===== src/rtl/pool_lin_sender_pkg.sv =====
// Shared constants, snapshot entry layout and serializer state encoding for
// the pooled-line sender.
package pool_lin_sender_pkg;

  localparam int POOL_CH       = 3;
  localparam int POOL_ELEM     = 3;
  localparam int POOL_BYTES    = 9;
  localparam int CNT_MAX       = 68;
  localparam int BYTE_W        = 8;
  localparam int ENTRY_W       = POOL_CH * POOL_ELEM * BYTE_W;
  localparam int TAG_W         = 2;
  localparam int IDX_W         = 4;
  localparam int SNAP_W        = ENTRY_W + TAG_W;

  localparam int CNT_W_DEF     = 7;
  localparam int CAP0_DEF      = 35;
  localparam int CAP1_DEF      = 51;
  localparam int CAP2_DEF      = 67;
  localparam int BUF_DEPTH_DEF = 2;

  typedef enum logic [0:0] {
    ST_IDLE = 1'b0,
    ST_SEND = 1'b1
  } ser_state_t;

  typedef struct packed {
    logic [TAG_W-1:0]   tag;
    logic [ENTRY_W-1:0] data;
  } snap_t;

  // Byte k of {D3,D2,D1}: D1 low byte first, D3 high byte last.
  function automatic logic [BYTE_W-1:0] entry_byte(input logic [ENTRY_W-1:0] e,
                                                   input logic [IDX_W-1:0]   idx);
    logic [BYTE_W-1:0] b;
    case (idx)
      4'd0:    b = e[7:0];
      4'd1:    b = e[15:8];
      4'd2:    b = e[23:16];
      4'd3:    b = e[31:24];
      4'd4:    b = e[39:32];
      4'd5:    b = e[47:40];
      4'd6:    b = e[55:48];
      4'd7:    b = e[63:56];
      4'd8:    b = e[71:64];
      default: b = 8'h00;
    endcase
    return b;
  endfunction

endpackage


===== src/rtl/pool_lin_sender_snap_fifo.sv =====
// Synchronous snapshot FIFO; exposes the head and the entry behind it so the
// serializer can chain rows without a bubble. DEPTH must be a power of two.
module pool_lin_sender_snap_fifo
  import pool_lin_sender_pkg::*;
#(
  parameter int WIDTH = SNAP_W,
  parameter int DEPTH = BUF_DEPTH_DEF
) (
  input  logic             clk,
  input  logic             rst_n,
  input  logic             push,
  input  logic             pop,
  input  logic [WIDTH-1:0] wdata,
  output logic [WIDTH-1:0] head,
  output logic [WIDTH-1:0] nxt,
  output logic             full,
  output logic             empty,
  output logic             has_next
);

  localparam int AW = $clog2(DEPTH);
  localparam int CW = $clog2(DEPTH + 1);
  localparam logic [AW-1:0] PTR_ONE  = AW'(1'b1);
  localparam logic [CW-1:0] CNT_ONE  = CW'(1'b1);
  localparam logic [CW-1:0] CNT_TWO  = CW'(2'd2);
  localparam logic [CW-1:0] CNT_FULL = CW'(DEPTH);

  logic [WIDTH-1:0] mem [DEPTH];
  logic [AW-1:0]    wr_ptr_r;
  logic [AW-1:0]    rd_ptr_r;
  logic [AW-1:0]    nxt_ptr_s;
  logic [CW-1:0]    count_r;
  logic             do_push_s;
  logic             do_pop_s;

  // A pop frees a slot in the same cycle, so a full FIFO still accepts a push.
  assign do_pop_s  = pop && (count_r != '0);
  assign do_push_s = push && ((count_r != CNT_FULL) || do_pop_s);
  assign nxt_ptr_s = rd_ptr_r + PTR_ONE;

  assign head     = mem[rd_ptr_r];
  assign nxt      = mem[nxt_ptr_s];
  assign full     = (count_r == CNT_FULL);
  assign empty    = (count_r == '0);
  assign has_next = (count_r >= CNT_TWO);

  // Storage array; no reset needed, occupancy is tracked by the count.
  always_ff @(posedge clk) begin
    if (do_push_s) begin
      mem[wr_ptr_r] <= wdata;
    end
  end

  // Pointer and occupancy bookkeeping.
  always_ff @(posedge clk or negedge rst_n) begin
    if (!rst_n) begin
      wr_ptr_r <= '0;
      rd_ptr_r <= '0;
      count_r  <= '0;
    end else begin
      if (do_push_s) begin
        wr_ptr_r <= wr_ptr_r + PTR_ONE;
      end
      if (do_pop_s) begin
        rd_ptr_r <= nxt_ptr_s;
      end
      case ({do_push_s, do_pop_s})
        2'b10:   count_r <= count_r + CNT_ONE;
        2'b01:   count_r <= count_r - CNT_ONE;
        default: count_r <= count_r;
      endcase
    end
  end

endmodule


===== src/rtl/pool_lin_sender.sv =====
// Snapshots the three pooled line vectors at fixed controller counts and
// streams them byte-by-byte to the FC layer, tagging the end of each frame.
module pool_lin_sender
  import pool_lin_sender_pkg::*;
#(
  parameter int CNT_W     = CNT_W_DEF,
  parameter int CAP0      = CAP0_DEF,
  parameter int CAP1      = CAP1_DEF,
  parameter int CAP2      = CAP2_DEF,
  parameter int BUF_DEPTH = BUF_DEPTH_DEF
) (
  input  logic             clk,
  input  logic             rst_n,
  input  logic             in_vld,
  input  logic [CNT_W-1:0] cnt,
  input  logic [23:0]      pool_lin_D1,
  input  logic [23:0]      pool_lin_D2,
  input  logic [23:0]      pool_lin_D3,
  output logic             out_vld,
  input  logic             out_rdy,
  output logic [7:0]       out_data,
  output logic [1:0]       out_row,
  output logic             out_last,
  output logic             busy,
  output logic             ovf
);

  localparam logic [CNT_W-1:0] CAP0_C   = CNT_W'(CAP0);
  localparam logic [CNT_W-1:0] CAP1_C   = CNT_W'(CAP1);
  localparam logic [CNT_W-1:0] CAP2_C   = CNT_W'(CAP2);
  localparam logic [CNT_W-1:0] CNT_MAXC = CNT_W'(CNT_MAX);
  localparam logic [IDX_W-1:0] IDX_ZERO = 4'd0;
  localparam logic [IDX_W-1:0] IDX_ONE  = 4'd1;
  localparam logic [IDX_W-1:0] IDX_LAST = IDX_W'(POOL_BYTES - 1);
  localparam logic [1:0]       ROW_LAST = 2'd2;

  ser_state_t       state_r, state_nxt_s;
  logic [IDX_W-1:0] idx_r, idx_nxt_s, idx_inc_s;
  logic [7:0]       out_data_r, data_nxt_s;
  logic [1:0]       out_row_r, row_nxt_s;
  logic             out_last_r, last_nxt_s;
  logic             ovf_r;

  logic             cnt_ok_s, hit0_s, hit1_s, hit2_s, cap_s;
  logic [1:0]       cap_tag_s;
  snap_t            wr_entry_s, head_s, nxt_s, load_entry_s;
  logic             full_s, empty_s, has_next_s;
  logic             pop_s, avail_s, ovf_set_s, frame_start_s;
  logic [7:0]       first_byte_s, step_byte_s;

  assign cnt_ok_s      = (cnt <= CNT_MAXC);
  assign hit0_s        = in_vld && cnt_ok_s && (cnt == CAP0_C);
  assign hit1_s        = in_vld && cnt_ok_s && (cnt == CAP1_C);
  assign hit2_s        = in_vld && cnt_ok_s && (cnt == CAP2_C);
  assign cap_s         = hit0_s || hit1_s || hit2_s;
  assign frame_start_s = in_vld && (cnt == '0);

  // Row tag comes from which capture point matched.
  always_comb begin
    cap_tag_s = 2'd0;
    if (hit2_s) begin
      cap_tag_s = 2'd2;
    end else if (hit1_s) begin
      cap_tag_s = 2'd1;
    end else begin
      cap_tag_s = 2'd0;
    end
  end

  assign wr_entry_s.tag  = cap_tag_s;
  assign wr_entry_s.data = {pool_lin_D3, pool_lin_D2, pool_lin_D1};

  pool_lin_sender_snap_fifo #(
    .WIDTH (SNAP_W),
    .DEPTH (BUF_DEPTH)
  ) u_snap_fifo (
    .clk      (clk),
    .rst_n    (rst_n),
    .push     (cap_s),
    .pop      (pop_s),
    .wdata    (wr_entry_s),
    .head     (head_s),
    .nxt      (nxt_s),
    .full     (full_s),
    .empty    (empty_s),
    .has_next (has_next_s)
  );

  // Source of the next row: a capture arriving when nothing else is queued is
  // forwarded directly so its first byte appears the cycle after capture.
  always_comb begin
    load_entry_s = head_s;
    avail_s      = 1'b0;
    if (state_r == ST_SEND) begin
      load_entry_s = has_next_s ? nxt_s : wr_entry_s;
      avail_s      = has_next_s || cap_s;
    end else begin
      load_entry_s = empty_s ? wr_entry_s : head_s;
      avail_s      = (!empty_s) || cap_s;
    end
  end

  assign idx_inc_s    = idx_r + IDX_ONE;
  assign first_byte_s = entry_byte(load_entry_s.data, IDX_ZERO);
  assign step_byte_s  = entry_byte(head_s.data, idx_inc_s);

  // Serializer next-state and next output values.
  always_comb begin
    state_nxt_s = state_r;
    idx_nxt_s   = idx_r;
    data_nxt_s  = out_data_r;
    row_nxt_s   = out_row_r;
    last_nxt_s  = out_last_r;
    pop_s       = 1'b0;
    case (state_r)
      ST_IDLE: begin
        if (avail_s) begin
          state_nxt_s = ST_SEND;
          idx_nxt_s   = IDX_ZERO;
          data_nxt_s  = first_byte_s;
          row_nxt_s   = load_entry_s.tag;
          last_nxt_s  = 1'b0;
        end else begin
          state_nxt_s = ST_IDLE;
        end
      end
      ST_SEND: begin
        if (out_rdy && (idx_r == IDX_LAST)) begin
          pop_s = 1'b1;
          if (avail_s) begin
            idx_nxt_s  = IDX_ZERO;
            data_nxt_s = first_byte_s;
            row_nxt_s  = load_entry_s.tag;
            last_nxt_s = 1'b0;
          end else begin
            state_nxt_s = ST_IDLE;
            idx_nxt_s   = IDX_ZERO;
            data_nxt_s  = 8'h00;
            row_nxt_s   = 2'd0;
            last_nxt_s  = 1'b0;
          end
        end else if (out_rdy) begin
          idx_nxt_s  = idx_inc_s;
          data_nxt_s = step_byte_s;
          last_nxt_s = (idx_inc_s == IDX_LAST) && (out_row_r == ROW_LAST);
        end else begin
          idx_nxt_s = idx_r;
        end
      end
      default: begin
        state_nxt_s = ST_IDLE;
        idx_nxt_s   = IDX_ZERO;
        data_nxt_s  = 8'h00;
        row_nxt_s   = 2'd0;
        last_nxt_s  = 1'b0;
      end
    endcase
  end

  // Serializer state and registered stream outputs.
  always_ff @(posedge clk or negedge rst_n) begin
    if (!rst_n) begin
      state_r    <= ST_IDLE;
      idx_r      <= IDX_ZERO;
      out_data_r <= 8'h00;
      out_row_r  <= 2'd0;
      out_last_r <= 1'b0;
    end else begin
      state_r    <= state_nxt_s;
      idx_r      <= idx_nxt_s;
      out_data_r <= data_nxt_s;
      out_row_r  <= row_nxt_s;
      out_last_r <= last_nxt_s;
    end
  end

  // A capture is lost only when the FIFO is full and no pop frees a slot.
  assign ovf_set_s = cap_s && full_s && !pop_s;

  // Sticky overflow, cleared at frame start; a concurrent set takes priority.
  always_ff @(posedge clk or negedge rst_n) begin
    if (!rst_n) begin
      ovf_r <= 1'b0;
    end else if (ovf_set_s) begin
      ovf_r <= 1'b1;
    end else if (frame_start_s) begin
      ovf_r <= 1'b0;
    end else begin
      ovf_r <= ovf_r;
    end
  end

  assign out_vld  = (state_r == ST_SEND);
  assign out_data = out_data_r;
  assign out_row  = out_row_r;
  assign out_last = out_last_r;
  assign busy     = (!empty_s) || (state_r == ST_SEND);
  assign ovf      = ovf_r;

endmodule

===== config.mk =====
export PLATFORM = asap7
export DESIGN_NAME = pool_lin_sender
export DESIGN_NICKNAME = d
export VERILOG_FILES = /design/src/rtl/pool_lin_sender_pkg.sv /design/src/rtl/pool_lin_sender_snap_fifo.sv /design/src/rtl/pool_lin_sender.sv
export SDC_FILE = /design/constraint.sdc
export NUM_CORES = 1
export LEC_CHECK = 0
export BUFFER_PORTS_ARGS = -buffer_cell BUFx4_ASAP7_75t_R
export CAP_MARGIN = 40
export CORE_MARGIN = 1.5
export CORE_UTILIZATION = 30
export CORNER = TC
export CTS_CLUSTER_DIAMETER = 10
export DETAILED_ROUTE_END_ITERATION = 7
export PLACE_DENSITY = 0.52
export SYNTH_ARGS = -nofsm -noshare
export SYNTH_HDL_FRONTEND = slang
export SYNTH_SLANG_ARGS = --single-unit

===== constraint.sdc =====
# times in ps, capacitances in fF
create_clock -name clk -period 300 [get_ports clk]
set_clock_uncertainty 15 [all_clocks]
set_input_delay 90 -clock clk [delete_from_list [all_inputs] [get_ports clk]]
set_output_delay 90 -clock clk [all_outputs]
set_load 5 [all_outputs]

* Word-level counts from Yosys, hierarchy flattened
Memories as Yosys holds them, arrays and structs flattened.
Index checks and enable logic that the tools add are counted.
** Operators by class
- Equal/unequal tests :: 20
- Magnitude comparators :: 2
- Bitwise operators :: 1
- Reduce and logical (&&, ||, !) cells :: 27
- Mux-type cells :: 34
- $add $sub $neg :: 5
** Operator list (count)
- 74-bit two-way mux :: 3
- 8-bit one-hot mux with 9 select lines :: 1
- 8-bit two-way mux :: 4
- 4-bit by 3-bit equality test with 1-bit output (second input constant) :: 4
- 8-bit one-hot mux with 2 select lines :: 1
- 7-bit by 6-bit equality test with 1-bit output (second input constant) :: 2
- 1-bit two-way mux :: 13
- 4-bit two-way mux :: 3
- 1-bit logical AND :: 11
- 4-bit by 2-bit equality test with 1-bit output (second input constant) :: 2
- 4-bit equality test (second input constant) :: 2
- 2-bit two-way mux :: 4
- 2-bit one-hot mux with 2 select lines :: 2
- 4-bit one-hot mux with 2 select lines :: 1
- 7-bit equality test (second input constant) :: 1
- 7-bit <= comparator (second input constant) :: 1
- 7-bit logical NOT :: 1
- 2-bit equality test (second input constant) :: 3
- 1-bit logical OR :: 6
- 2-bit nonzero test :: 3
- 4-bit by 1-bit adder with 4-bit output (second input constant) :: 1
- 4-bit by 1-bit equality test with 1-bit output (second input constant) :: 1
- 4-bit logical NOT :: 1
- 2-bit != test (second input constant) :: 2
- other kinds (12) :: 16
** Storage, ports and cells
- Output and inout port bits :: 14
- Memories kept :: 1
- RAM bits :: 148
- Input bits :: 83
- Bits in registers :: 21
- Word-level logic and storage cells :: 99
** Memories
- u_snap_fifo.mem :: words 2, bits a word 74, rd ports 2, clocked after Yosys merged registers in 0, write ports 1, line pool_lin_sender_snap_fifo.sv:28 : logic [WIDTH-1:0] mem [DEPTH];

* Logic depth before layout (Yosys ltp)
Gate-level depths: netlist (run 1).
- Depth in word-level cells :: 10
- Gate-level depth with buffers :: 9
- Gate-level depth less buffers :: 6

* By module
From an unflattened synthesis (run 1), not the netlist that was laid out.
** Second synthesis, totals
- Cell total of the unflattened synthesis :: 1240
- Area total of the unflattened synthesis :: 144.838 µm²
** Modules (own cells, without submodules)
- pool_lin_sender_snap_fifo :: instances 1, cells an instance 991, sequential area each 44.673 µm², area each 115.824 µm²
- pool_lin_sender :: instances 1, cells an instance 249, sequential area each 6.444 µm², area each 29.014 µm²

* Worst setup path before layout (run 1)
Ideal clock, no wire load.
- Path type :: in2reg
- Start :: input port cnt[3]
- End :: memory u_snap_fifo.mem[1][33] in the netlist's numbering
- Library setup time :: 17.1 ps
- Data required time :: 267.9 ps
- Stages :: 7
- Slack :: -20.0 ps
- Buffers on the path :: 2
- Arrival time :: 287.9 ps
- Path through :: INVx1 -> AND4x2 -> OA21x2 -> AND3x4 -> BUFx4f -> BUFx4f -> AO21x2
** On the way
- Longest elaborated chain between the ends :: 8
- Elaborated cells between the ends (all ways) :: 13
- Those cells by class :: order compare: 1; eq/ne: 3; mux: 2; reduce/logical: 7
** RTL lines
- start, declared :: line pool_lin_sender.sv:15 : input logic [CNT_W-1:0] cnt,
- 7-bit <= comparator :: line pool_lin_sender.sv:51 : assign cnt_ok_s = (cnt <= CNT_MAXC);
- 1-bit logical AND :: line pool_lin_sender.sv:52, pool_lin_sender.sv:53, pool_lin_sender.sv:54
- 1-bit logical AND, on equally long branches :: line pool_lin_sender.sv:52, pool_lin_sender.sv:53
- 1-bit logical OR :: line pool_lin_sender.sv:55 : assign cap_s = hit0_s || hit1_s || hit2_s;
- 1-bit logical OR (*) :: line pool_lin_sender.sv:55
- 1-bit logical AND (*) :: line pool_lin_sender_snap_fifo.sv:38 : assign do_push_s = push && ((count_r != CNT_FULL) || do_pop_s);
- 1-bit two-way mux (*) :: line pool_lin_sender_snap_fifo.sv:49 : if (do_push_s) begin
- 1-bit two-way mux (implied by the code) (*) :: line pool_lin_sender_snap_fifo.sv:50 : mem[wr_ptr_r] <= wdata;
- end, declared :: line pool_lin_sender_snap_fifo.sv:28
Every way passes the cells marked *; elsewhere a longest branch is shown, timed or not.

* Worst setup path in the final report (run 1)
- Start :: register u_snap_fifo.count_r[1]
- End :: output port busy
** On the way
- Longest elaborated chain between the ends :: 3
** RTL lines
- start, declared :: line pool_lin_sender_snap_fifo.sv:32 : logic [CW-1:0] count_r;
- start signal, assigned :: line pool_lin_sender_snap_fifo.sv:68 : 2'b10: count_r <= count_r + CNT_ONE;
- start signal, assigned :: line pool_lin_sender_snap_fifo.sv:69 : 2'b01: count_r <= count_r - CNT_ONE;
- start signal, assigned :: line pool_lin_sender_snap_fifo.sv:70 : default: count_r <= count_r;
- 2-bit logical NOT :: line pool_lin_sender_snap_fifo.sv:44 : assign empty = (count_r == '0);
- 1-bit logical NOT :: line pool_lin_sender.sv:197 : assign busy = (!empty_s) || (state_r == ST_SEND);
- 1-bit logical OR :: line pool_lin_sender.sv:197
- end, declared :: line pool_lin_sender.sv:24 : output logic busy,
Every way passes these cells.

==> results.md, run 1 <==
## Pwr
• **Final Total Pwr** 3230 µW
• **leakage power** 0.189 µW
• **peak ir drop on the vdd network** 5.84 mV
• **PwrDens** 18900 nW/µm²

## Timing
• **worst hold slack across all endpoints** 13.0 ps
• **Worst-Margin Slew** 85.4 ps
• **Final WS setup** -39.7 ps
• **Final min period** 340 ps
• **unrepaired setup endpoints after global routing** true
• **Final Hold Vio Count** 0
• **final period utilization** 113%
• **Final Max Slew Viols** 0
• **Setup Total Neg Slack** -3619 ps
• **Setup-failing EPs final** 152
• **Max-Slew Margin vs Limit** 73.3%
• **Max Clock Freq** 2940 MHz

## Detailed routing
• **total number of vias** 9557
• **final WL** 3.52 mm
• **Residual DRC** 0
• **total iterations of the first detailed-routing run** 4
• **wire length per cell** 2.62 µm
• **Final ANT Viol Nets** 0
• **average vias per placed instance** 7.11
• **initial drt markers** 182

## Clock network
• **number of clock sinks** 169
• **number of buffers added by the clock tree synthesis step** 17
• **root buffer cell** BUFx4_ASAP7_75t_R
• **maximum clock insertion buffer count** 2
• **clock latency of the later-clocked register in the worst-skew pair** 92 ps
• **TritonCTS clock tree** done
• **H-tree level count** 4
• **Worst-path clk slew** 22 ps

## Layout
• **fraction of layout instances using a drive strength above 1** 56.5%
• **non-filler instance count after layout** 1345
• **Final Util** 41.2%
• **most common cell after layout, fill and taps aside** DFFHQNx1_ASAP7_75t_R
• **antenna cell count** 0
• **post-layout net count** 1265
• **most frequent cells in the layout** DFFHQNx1_ASAP7_75t_R (148), AO21x2_ASAP7_75t_R (121), NOR2x2_ASAP7_75t_R (101)
• **Syn-to-layout area delta** 35.4%

## Outcome
• **violated checks** negative setup slack
• **result of the run** finished, violations left

## Hold path
• **startpoint of the worst hold path** pool_lin_D2[12]
• **hold path cells** 2
• **class of the tightest hold or removal check** in2reg
• **worst hold endpoint** u_snap_fifo.mem[1][36]$_DFFE_PP_

## Floorplanning
• **I/O pin cnt** 97
• **chip width** 23.5 µm
• **floorplan core area** 414 µm²
• **height of the chip** 23.5 µm
• **area of the die** 552 µm²
• **number of placement rows** 75
• **initial core utilization** 30.4%

## Synthesis
• **area share of the largest cell type after synthesis** 34.3%
• **leading cell types by total area after synthesis** DFFHQNx1_ASAP7_75t_R (34%), NOR2x1_ASAP7_75t_R (11%), AO21x2_ASAP7_75t_R (9.7%), DFFASRHQNx1_ASAP7_75t_R (6.3%), NAND2x1_ASAP7_75t_R (5.3%)
• **most area-hungry cell type in the Yosys netlist** DFFHQNx1_ASAP7_75t_R
• **most common flop cell mapped by yosys** DFFHQNx1_ASAP7_75t_R
• **Yosys warning count** 1
• **sequential element share of the synthesized area** 40.6%
• **number of unique standard cell types used by synthesis** 43
• **cell count after synthesis** 934
• **register bit total from synthesis** 169
• **FFs w/ async S/R, synth** 12.4%
• **Mean Syn Cell Area** 0.135 µm²
• **netlist area before placement** 126 µm²

## Place
• **final weighted congestion of routability-driven global placement** 0.555
• **IO Port Bufs** 96
• **detailed placer's ending HPWL** 2.31 mm
• **number of cells after detailed placement** 1228

## Worst setup path
• **maximum fanout along the worst path** 2
• **R2R depth** 9
• **start of the worst register-to-register path** idx_r[2]$_DFFE_PN0P_
• **Reg2Reg Setup Slack** -33 ps
• **Critical Path End Type** primary output
• **Critical Path AT** 235 ps
• **Worst R2R End** u_snap_fifo.mem[0][30]$_DFFE_PP_
• **kind of start point of the critical path** register
• **kind of critical path** reg2out
• **worst path required time** 195 ps

## GRT
• **wire length of the first global-routing pass** 5.16 mm
• **remaining global-route overflow** 0
• **Overall Global Routing Usage** 7.61%
• **vias in the first global route** 8608
• **largest net degree at the start of global routing** 22

## Job
• **max_cap viols** 0

-- cell usage after synthesis (all sizes together) (3+ instances only) --
cell / n
AND2: 22
AND3: 9
AND4: 14
AO21: 179
AO222: 8
AO32: 13
AO33: 3
AOI21: 6
BUF: 63
DFFASRHQN: 21
DFFHQN: 148
INV: 65
NAND2: 77
NOR2: 153
OA21: 22
OA211: 36
OA31: 5
OAI21: 28
OAI22: 6
OR2: 24
OR3: 5
OR4: 11
OR5: 3
-- per-layer routing --
metal / track usage (%) / routed length [µm] / vias up
M7: 0 / 0 / -
M6: 0 / 0 / 0
M1: - / - / 3678
M3: 14.9 / 1690 / 493
M5: 1.87 / 90 / 0
M2: 18.1 / 1470 / 5315
M4: 2.26 / 272 / 71
-- cell type report --
class                      count  area [µm²]
sequential                   169        51.1
tie                           21       0.919
inverter                      65        3.16
fill                        1981         244
clock inverter                12        2.07
clock buffer                  20        4.32
timing repair buffer         266        33.6
tap                          150        4.37
multi-input combinational    642        71.1
-- report_power, final --
part / internal (µW) / switching, µW
Sequential: 903 / 147
Clock: 333 / 305
Combinational: 860 / 679
-- critical path, stage by stage (launching register included) --
cell,delay (ps)
DFFASRHQNx1_ASAP7_75t_R,66
BUFx6f_ASAP7_75t_R,24
AND2x4_ASAP7_75t_R,20
NAND2x2_ASAP7_75t_R,13
BUFx6f_ASAP7_75t_R,22
-- timing repair --
item	CTS	global route
endpoints found under the setup margin	171	172
gates cloned	37	2
hold buffers	1	1
setup buffers	41	9
pin swaps	91	24
hold endpoints to repair	21	1
resized for setup	205	79
-- how the worst max path moves through the flow --
stage | start | to | cells past startpoint
final | u_snap_fifo.count_r[1]$_DFFE_PN0P_ | busy | 4
after global routing | u_snap_fifo.count_r[1]$_DFFE_PN0P_ | busy | 4
after CTS | u_snap_fifo.count_r[1]$_DFFE_PN0P_ | busy | 4
after detailed placement | cnt[4] | u_snap_fifo.mem[0][22]$_DFFE_PP_ | 7
after global placement | cnt[4] | u_snap_fifo.mem[0][22]$_DFFE_PP_ | 7
after floorplan | cnt[4] | u_snap_fifo.mem[1][43]$_DFFE_PP_ | 8
-- state kept, by name, indices dropped and copies added, names as in the netlist --
signal and cells:
ovf 1, u_snap_fifo.mem 148, out_last 1, out_row 2, u_snap_fifo.count_r 2, u_snap_fifo.rd_ptr_r 1
out_vld 1, u_snap_fifo.wr_ptr_r 1, idx_r 4, out_data 8
-- through the flow --
stage | instance area [µm²] | worst slack, ps
2_1_floorplan | 128 | -10.1
3_3_place_gp | 143 | -49.2
3_5_place_dp | 143 | -51.9
4_1_cts | 166 | -45.3
5_1_grt | 171 | -52.8
6_report | 171 | -39.7
-- cells by family after synthesis --
logic type | synth area share [%]
AO/OA/AOI/OAI | 27.1
XOR/XNOR | 0.255
buffers and inverters | 8.82
flip-flops | 40.6
other | 0.0347
AND/OR/NAND/NOR | 23.2
Power figures use the tool's default switching activity.
==> run 2: changes to the inputs <==
Settings changed: GPL_TIMING_DRIVEN set to 0, MAX_ROUTING_LAYER set to M5.
==> results.md, run 2 (same netlist as run 1, synthesis figures left out) <==
## Outcome
• **result of the run** finished, violations left
• **violated checks** negative setup slack

## Pwr
• **net switching share of the total power** 34.7%
• **sequential group share of total power** 32.2%
• **Int Pwr** 2120 µW
• **relative contribution of combinational cells to total power** 47.9%
• **leakage power** 0.204 µW
• **clock network fraction of total power** 19.8%
• **Final Total Pwr** 3240 µW
• **switching component of the power** 1130 µW
• **peak ir drop on the vdd network** 6.13 mV
• **PwrDens** 18700 nW/µm²

## Clock network
• **maximum clock insertion buffer count** 2
• **H-tree level count** 4
• **number of clock sinks** 169
• **TritonCTS clock tree** done
• **number of buffers added by the clock tree synthesis step** 17
• **clock latency of the later-clocked register in the worst-skew pair** 90 ps
• **root buffer cell** BUFx4_ASAP7_75t_R
• **Worst-path clk slew** 17 ps

## Timing
• **Setup Total Neg Slack** -2258 ps
• **Final WS setup** -41.3 ps
• **final period utilization** 114%
• **worst hold slack across all endpoints** 6.54 ps
• **Final Max Slew Viols** 0
• **Worst-Margin Slew** 65.3 ps
• **Final min period** 341 ps
• **Max Clock Freq** 2930 MHz
• **Final Hold Vio Count** 0
• **Setup-failing EPs final** 159
• **Max-Slew Margin vs Limit** 79.6%
• **unrepaired setup endpoints after global routing** true

## Floorplanning
• **floorplan core area** 414 µm²
• **height of the chip** 23.5 µm
• **I/O pin cnt** 97
• **initial core utilization** 30.4%
• **number of placement rows** 75
• **chip width** 23.5 µm
• **area of the die** 552 µm²

## Place
• **IO Port Bufs** 96
• **number of cells after detailed placement** 1200
• **detailed placer's ending HPWL** 2.61 mm
• **final weighted congestion of routability-driven global placement** 0.642

## Detailed routing
• **total number of vias** 9521
• **wire length per cell** 2.90 µm
• **M4 WL** 250 µm
• **final WL** 3.82 mm
• **initial drt markers** 294
• **Residual DRC** 0
• **total iterations of the first detailed-routing run** 4
• **detailed-routing wirelength on M2** 1.65 mm
• **average vias per placed instance** 7.22
• **detailed-routed wire length on M3** 1.81 mm
• **Final ANT Viol Nets** 0

## Worst setup path
• **largest incremental delay on the critical path** 57 ps
• **Slowest-stage cell, CP** DFFASRHQNx1_ASAP7_75t_R
• **maximum fanout along the worst path** 10
• **Critical Path End Type** primary output
• **worst path required time** 195 ps
• **kind of start point of the critical path** register
• **Critical Path AT** 236 ps
• **cell-by-cell trace of the critical path** BUFx3 > AND2x4 > NAND2x2 > BUFx6f
• **kind of critical path** reg2out

## Job
• **max_cap viols** 0

## Layout
• **Reg with most FFs** u_snap_fifo.mem
• **number of filler cells placed in the layout** 1981
• **Largest register FFs** 148
• **Final Util** 41.8%
• **fraction of layout instances using a drive strength above 1** 56.0%
• **Syn-to-layout area delta** 37.6%
• **most frequent cells in the layout** DFFHQNx1_ASAP7_75t_R (148), AO21x2_ASAP7_75t_R (121), NOR2x2_ASAP7_75t_R (106)
• **non-filler instance count after layout** 1319
• **post-layout net count** 1239
• **most common cell after layout, fill and taps aside** DFFHQNx1_ASAP7_75t_R
• **antenna cell count** 0

## GRT
• **Overall Global Routing Usage** 10.6%
• **remaining global-route overflow** 0
• **wire length of the first global-routing pass** 5.42 mm
• **vias in the first global route** 8597
• **largest net degree at the start of global routing** 22

## Hold path
• **class of the tightest hold or removal check** in2async

==> run 2: area by class of cell <==
| class | count | area, µm² | area share [%] |
|---|---|---|---|
| plain buffers | 62 | 12.5 | 7.23 |
| clock buffers | 23 | 4.93 | 2.84 |
| well taps | 150 | 4.37 | 2.52 |
| clock inverters | 9 | 1.08 | 0.622 |
| inverters | 65 | 3.06 | 1.77 |
| tie cells | 21 | 0.919 | 0.530 |
| flip-flops and latches | 169 | 51.1 | 29.5 |
| repair buffers | 183 | 25.0 | 14.4 |
| multi-input cells | 637 | 70.3 | 40.6 |
==> run 2: worst max-delay path, delay by kind of cell, from the launching register on <==
family | cells | cell delay [ps]
and+or+nand+nor | 2 | 38
buffers and inverters | 2 | 51
DFF | 1 | 57
==> run 2: power by group through the flow <==
stage | Clock [µW] | Combinational, µW | Sequential, µW
CTS | 648 | 1490 | 1040
detailed placement | 0 | 1260 | 1050
global route | 668 | 1610 | 1050
global placement | 0 | 1260 | 1050
finish | 644 | 1550 | 1050
floorplan | 0 | 1000 | 1030
==> run 2: per-stage QoR <==
step / cell area [µm²] / worst slack (ps)
floorplan: 128 / -10.1
global placement: 142 / -67.9
detailed placement: 142 / -69.3
CTS: 167 / -44.7
global route: 173 / -51.8
finish: 173 / -41.3
==> run 2: what timing repair did <==
item | in CTS | in global routing
endpoints found under the hold margin | 21 | 0
resized for setup | 239 | 99
setup buffers | 41 | 15
pin swaps | 106 | 31
hold buffers | 1 | 0
setup endpoints to repair | 170 | 172
cloned | 27 | 7
==> run 2: layer usage <==
metal	share of wire, %	global-route usage, %	vias to the layer above
M5	3.0	2.06	0
M1	-	-	3615
M3	47	15.9	444
M6	0	-	0
M2	43	19.5	5373
M4	6.5	2.10	89
M7	0	-	-
==> run 2: final timing paths <==
check / depth (start not counted) / slack (ps) / endpoint / startpoint
max: 4 / -41 / busy / u_snap_fifo.count_r[0]$_DFFE_PN0P_
min: 2 / 7 / out_row[0]$_DFFE_PN0P_ / rst_n
max reg2reg: 9 / -29 / out_data[7]$_DFFE_PN0P_ / u_snap_fifo.rd_ptr_r$_DFFE_PN0P_
min reg2reg: 2 / 53 / u_snap_fifo.mem[1][70]$_DFFE_PP_ / u_snap_fifo.mem[1][70]$_DFFE_PP_
max in group asynchronous: 2 / 237 / u_snap_fifo.rd_ptr_r$_DFFE_PN0P_ / rst_n
min in group clk: 2 / 14 / u_snap_fifo.mem[1][42]$_DFFE_PP_ / pool_lin_D2[18]
